--- config.mk ---
export PLATFORM = ihp-sg13g2
export DESIGN_NAME = data_memory
export DESIGN_NICKNAME = d
export VERILOG_FILES = /design/src/rtl/data_memory.sv
export SDC_FILE = /design/constraint.sdc
export NUM_CORES = 1
export LEC_CHECK = 0
export BUFFER_PORTS_ARGS = -buffer_cell sg13g2_buf_2
export CAP_MARGIN = 15
export CORE_UTILIZATION = 66
export CTS_CLUSTER_DIAMETER = 120
export CTS_CLUSTER_SIZE = 7
export DETAILED_ROUTE_END_ITERATION = 6
export PLACE_DENSITY = 0.93
export SYNTH_ARGS = -nofsm -noshare
export SYNTH_HDL_FRONTEND = slang
export SYNTH_SLANG_ARGS = --single-unit
--- constraint.sdc ---
create_clock -name clk -period 2.3 [get_ports clk]
set_input_delay 0.115 -clock clk [delete_from_list [all_inputs] [get_ports clk]]
set_output_delay 0.115 -clock clk [all_outputs]
set_load 0.02 [all_outputs]
--- src/rtl/data_memory.sv ---
// 16x32 RV32I data memory: byte/halfword/word stores, sign- or zero-extended loads by funct3.
// Latency: stores commit on the rising clk edge; loads are combinational (zero cycles).
// Backpressure: none; every request completes in the cycle it is presented.
module data_memory (
    input  logic        clk,
    input  logic        reset,
    input  logic [3:0]  address,
    input  logic [31:0] write_data,
    input  logic        write_enable,
    input  logic [2:0]  mem_type,
    input  logic        read_enable,
    output logic [31:0] read_data
);

    logic [31:0] mem_q [16];
    logic [31:0] mem_d [16];
    logic [31:0] wr_mask;
    logic [31:0] rd_word;

    // A byte-lane mask keeps untouched lanes intact on sub-word stores.
    always_comb begin
        wr_mask = '0;
        if (write_enable) begin
            case (mem_type)
                3'b000, 3'b100: wr_mask = 32'h0000_00FF;
                3'b001, 3'b101: wr_mask = 32'h0000_FFFF;
                3'b010:         wr_mask = 32'hFFFF_FFFF;
                default:        wr_mask = '0;
            endcase
        end
        for (int i = 0; i < 16; i++) begin
            mem_d[i] = mem_q[i];
            if (address == 4'(i)) begin
                mem_d[i] = (mem_q[i] & ~wr_mask) | (write_data & wr_mask);
            end
        end
    end

    always_ff @(posedge clk or negedge reset) begin
        if (!reset) begin
            for (int i = 0; i < 16; i++) begin
                mem_q[i] <= '0;
            end
        end else begin
            for (int i = 0; i < 16; i++) begin
                mem_q[i] <= mem_d[i];
            end
        end
    end

    always_comb begin
        rd_word   = mem_q[address];
        read_data = '0;
        if (read_enable) begin
            case (mem_type)
                3'b000:  read_data = {{24{rd_word[7]}}, rd_word[7:0]};
                3'b001:  read_data = {{16{rd_word[15]}}, rd_word[15:0]};
                3'b010:  read_data = rd_word;
                3'b100:  read_data = {24'h0, rd_word[7:0]};
                3'b101:  read_data = {16'h0, rd_word[15:0]};
                default: read_data = '0;
            endcase
        end
    end

endmodule

==> results of run 1 <==
[cells in the final DEF, fill, tap and decap left out, types with 2 or more instances in the layout]
cell type      Yosys  final
dfrbpq_1         512    512
mux4_1           140    140
inv_1              1      2
nor2_1            27     27
nand2_1           29     29
or2_2              7      7
nand3_1            8      8
mux2_2             2      2
o21ai_1           10     10
nand2b_2           2      2
buf_8             53      6
buf_2             20     93
nand4_1            5      5
nor2b_1           16     16
nor2b_2            2      2
or2_1             10     10
nor3_2             6      6
mux2_1           544    544
dlygate4sd3_1      0     31
nor2_2             2      2
buf_16             9     97
buf_4             43      7
nand2_2           12     12
and2_1             2      2
nor3_1             6      6
a22oi_1           17     17
buf_1             67    249
nand2b_1           9      9
and3_1             2      2
[cells by family (layout without fill, tap and decap cells)]
group / after synthesis / in the layout / share of synthesized area
AOI/OAI and AO/OA: 29 / 29 / 0.00672
buffers and inverters: 197 / 488 / 0.0668
DFF: 512 / 512 / 0.557
muxes: 686 / 686 / 0.339
and+or+nand+nor: 148 / 148 / 0.0306
[how the worst max path moves through the flow]
stage,end,start,depth (start not counted)
after floorplan,read_data[13],address[0],8
after global placement,read_data[28],address[1],11
after detailed placement,read_data[21],address[1],11
after CTS,read_data[24],mem_q[143],7
after global routing,read_data[23],mem_q[143],7
final,read_data[25],mem_q[143],7
[cell type report]
type                    instances  share of cell area
clock buffers                  98              0.0887
clock inverters                 1            0.000109
inverters                       4            0.000837
multi-input cells             863               0.339
flip-flops and latches        512               0.503
repair buffers                385              0.0677
[routing by layer]
metal	wire, um	up-vias	global-route usage	share of wire
Metal4	5940	15	0.0135	0.066
Metal2	47000	7601	0.341	0.52
Metal1	-	6901	-	-
Metal3	36900	675	0.191	0.41
Metal5	96	-	0	0.0011
[power by group]
group          internal [uW]  switching, uW
Sequential             13700            519
Combinational           1240            825
Clock                   6150           2890
Total                  21100           4240
[worst max-delay path, cell delays in order, from the launching register on]
cell      delay, ns
dfrbpq_1       0.21
mux4_1         0.22
a22oi_1        0.11
and3_1         0.15
a221oi_1       0.33
buf_1          0.25
or2_2          0.15
buf_2          0.10
[metrics by stage]
step	cell area, um^2	setup slack [ns]
after detailed placement	44900	0.419
after global routing	49900	0.157
after CTS	49900	0.269
after floorplan	45000	1.12
final	49900	0.268
after global placement	44900	0.474
==> impl_metrics.ini, run 1 <==
[sta]
min_period_over_period = 0.883
whs_ns = 0.119
rsz0062_at_grt = false
slew_violations = 0
final-hold-violation-count = 0
fin_worst_skew_ns = 0
tightestPinTransition_ns = 0.759
tns_ns = 0
drv_fanout = 1
setup_viol = 0
slew_headroom = 0.697
min_period_ns = 2.03
max_freq_mhz = 492

[layout]
diodes = 0
final_core_util = 0.744
multiInputGateArea_um2 = 16900
final-seq-area_um2 = 25100
fillers = 2137
final_cells = 1863
layout.nets = 1900
top_regs = mem_q (512)
syn_to_final_growth_pct = 10.8
layout-drive-gt1-share = 0.129
largest_reg_flops = 512
top_register = mem_q

[global_routing]
grt_pass1_vias = 16100
grt_usage = 0.132
grt_max_degree = 17
antenna_found_initial = 0
gr-total-overflow = 0
grt_pass1_wl_um = 134000

[drt]
routed_wl_um = 90000
vias_per_cell = 8.15
first_pass_iters = 5
ant_nets = 0
routedWlPerCell_um = 48.3
via_count = 15200
drc = 0
dr.first_iter.drc_count = 1150

[clock_tree]
hold_buffers = 31
path_clk_slew_ns = 0.03
clk_latency_ns = 0.41
cts.path.max_buffers = 3
cts_tree = built
root_buffer = buf_8
cts_resized = 0
htree_levels = 4
cts_inserted_buffers = 91
cts_sinks = 512
postCtsSetupRepairBufs = 0

[min_path]
worstHoldStart = write_data[15]
hold_path_end = mem_q[335]
hold_depth = 3
hold_class = input port to register

[synthesis]
synthTopCellsByCount = mux2_1, dfrbpq_1, mux4_1, buf_1, buf_8
ys.flop_type = dfrbpq_1
synth_seq_cells = 512
synth-seq-area-share = 0.557
synth.most_common_cell = mux2_1
synth_top_area_frac = 0.557
synth_cells = 1572
synth_area_leaders = dfrbpq_1, mux2_1, mux4_1
synth_warnings = 1
avgSynthCellArea_um2 = 28.6
synth_area_um2 = 45000
synth_area_leader_cell = dfrbpq_1
synth_fp_nets = 1615
synth.distinct_cells = 37

[placed_design]
dpl.cell_count = 1733
gp_congestion = 0.509
io_buffers = 74
hpwl_um = 58700

[worst_setup_path]
reg2reg_from = mem_q[395]
crit_arrival_ns = 1.92
r2r_slack_ns = 1.79
critPathRequiredTime_ns = 2.18
cp-start-kind = register
critPathKind = register to output port
reg2regPathDepth = 1
r2r_end = mem_q[395]
crit_fanout = 7
cp-end-kind = output port

[status]
status = finished, violations left
violations = fanout limit

[die]
core.rowCount = 68
start_util = 0.672
dieWidth_um = 296
coreArea_um2 = 67000
die_y_um = 296
fp.dieArea_um2 = 87700
ios = 75
taps = 0

[power_and_ir_drop]
pwr_density_cell_nw_per_um2 = 509
ir_worst_vdd_mv = 8.56
leakage_uw = 1.57
p_total_uw = 25400

[job]
maxCapViolations = 0
Note: power is estimated with default switching activity, not from simulation.
==> run 2, diff against run 1 <==
Settings changed: CORE_UTILIZATION 66 to 45, PLACE_DENSITY 0.93 to 0.68.
==> run 2 against run 1 <==
Effect of this change:
- the run still ends with fanout limit unresolved
- cell count is 0.59% higher
- sequential share of layout area is 0.069 points lower
- sequential cell count unchanged
- combinational power fell by 6%
- routed wire length is 9.0% lower
- first-iteration DRC count shrank 59%
- clock power hardly changed
- critical path depth increased by 4
- hold slack got worse by 0.034 ns
- non-clock buffer count up 11
- maximum frequency down 0.79%
- critical path type is now input port to output port
==> impl_metrics.ini, run 2 (synthesized netlist as in run 1, its figures left out) <==
[global_routing]
grt_pass1_wl_um = 124000
antenna_found_initial = 1
grt_pass1_vias = 15800
grt_usage = 0.0870
gr-total-overflow = 0
grt_max_degree = 17

[die]
core.rowCount = 83
dieWidth_um = 351
start_util = 0.454
taps = 0
ios = 75
die_y_um = 351
coreArea_um2 = 99100
fp.dieArea_um2 = 123000

[placed_design]
io_buffers = 74
dp_slack_ns = 0.249
hpwl_um = 59000
gp_congestion = 0.512

[worst_setup_path]
r2r_slack_ns = 1.86
reg2regPathDepth = 1
crit_fanout = 8
critPathRequiredTime_ns = 2.18
reg2reg_from = mem_q[143]
crit_arrival_ns = 1.93
critPathKind = input port to output port
cp-start-kind = input port
cp-end-kind = output port
r2r_end = mem_q[143]

[sta]
max_freq_mhz = 488
slew_violations = 0
fin_worst_skew_ns = 0
tightestPinTransition_ns = 0.528
setup_viol = 0
tns_ns = 0
min_period_ns = 2.05
whs_ns = 0.0844
setup_ws_ns = 0.252
slew_headroom = 0.790
min_period_over_period = 0.891
rsz0062_at_grt = false
final-hold-violation-count = 0
drv_fanout = 1

[drt]
metal4_wirelength_um = 606
route.metal3.wl_um = 40700
ant_nets = 0
vias_per_cell = 7.36
wirelength_metal2_um = 40400
routed_wl_um = 81900
first_pass_iters = 5
drc = 0
via_count = 13800
dr.first_iter.drc_count = 475
routedWlPerCell_um = 43.7

[clock_tree]
cts_resized = 0
cts_inserted_buffers = 91
cts_sinks = 512
htree_levels = 4
clk_latency_ns = 0.33
root_buffer = buf_16
cts_tree = built
path_clk_slew_ns = 0.02
cts.path.max_buffers = 3

[layout]
final_common_cell = mux2_1
layout_common_cells = mux2_1, dfrbpq_1, buf_1
layout.nets = 1911
top_register = mem_q
fillers = 4974
diodes = 0
layout-drive-gt1-share = 0.128
syn_to_final_growth_pct = 10.9
largest_reg_flops = 512
top_regs = mem_q (512)

[status]
status = finished, violations left
violations = fanout limit

[job]
maxCapViolations = 0

[power_and_ir_drop]
pwr_density_cell_nw_per_um2 = 504
ir_worst_vdd_mv = 29.1
leakage_uw = 3.50

[min_path]
hold_class = input port to asynchronous set/reset pin
-- run 2: cell count changes in the layout (fill, tap and decap cells not counted), sizes merged --
cell / before / now
buf: 452 / 466
dlygate4sd3: 31 / 28
-- run 2: per-stage QoR --
step / utilization / instances / total power, uW / cell area (um^2)
floorplan: - / 1572 / 15600 / 45000
global placement: 0.454 / 1745 / 16100 / 45000
detailed placement: 0.454 / 1745 / 16200 / 45000
CTS: 0.503 / 1871 / 25200 / 49900
global route: 0.504 / 1874 / 25800 / 49900
finish: 0.504 / 1874 / 25100 / 49900
-- run 2: power breakdown --
| group | internal (uW) | total (uW) | switching (uW) |
|---|---|---|---|
| combinational | 1240 | 1950 | 710 |
| sequential | 13700 | 14200 | 435 |
| clock | 6180 | 9030 | 2850 |
-- run 2: layout make-up --
type                            instances  area (um^2)  share of cell area
Sequential cell                       512        25100               0.502
Clock buffer                           98         4450              0.0890
Timing Repair Buffer                  396         3420              0.0686
Multi-Input combinational cell        863        16900               0.339
Clock inverter                          1         5.44            0.000109
Inverter                                4         41.7            0.000836
-- run 2: repair_timing --
action	CTS	global route
hold buffers	27	1
setup buffers	0	2
endpoints found under the hold margin	63	3
setup endpoints to repair	0	13
-- run 2: worst max path at each step --
stage,slack [ns],depth (start not counted),endpoint,start
after detailed placement,0.25,11,read_data[23],address[0]
after global placement,0.24,9,mem_q[408],address[1]
final,0.25,11,read_data[28],address[0]
after floorplan,1.12,8,read_data[13],address[0]
after CTS,0.06,7,read_data[23],mem_q[143]
after global routing,0.14,11,read_data[28],address[0]
-- run 2: routing by layer --
| metal | track usage | part of all wire |
|---|---|---|
| Metal4 | 0.000307 | 0.0074 |
| Metal3 | 0.157 | 0.50 |
| Metal5 | 0.000139 | 0.0014 |
| Metal2 | 0.193 | 0.49 |
-- run 2: worst max-delay path: stages --
cell and delay, ns:
buf_2 0.12, buf_2 0.14, buf_2 0.17, buf_8 0.13
buf_1 0.30, mux4_1 0.32, mux2_1 0.13, a22oi_1 0.20
nor2_1 0.09, or2_1 0.11, buf_2 0.10
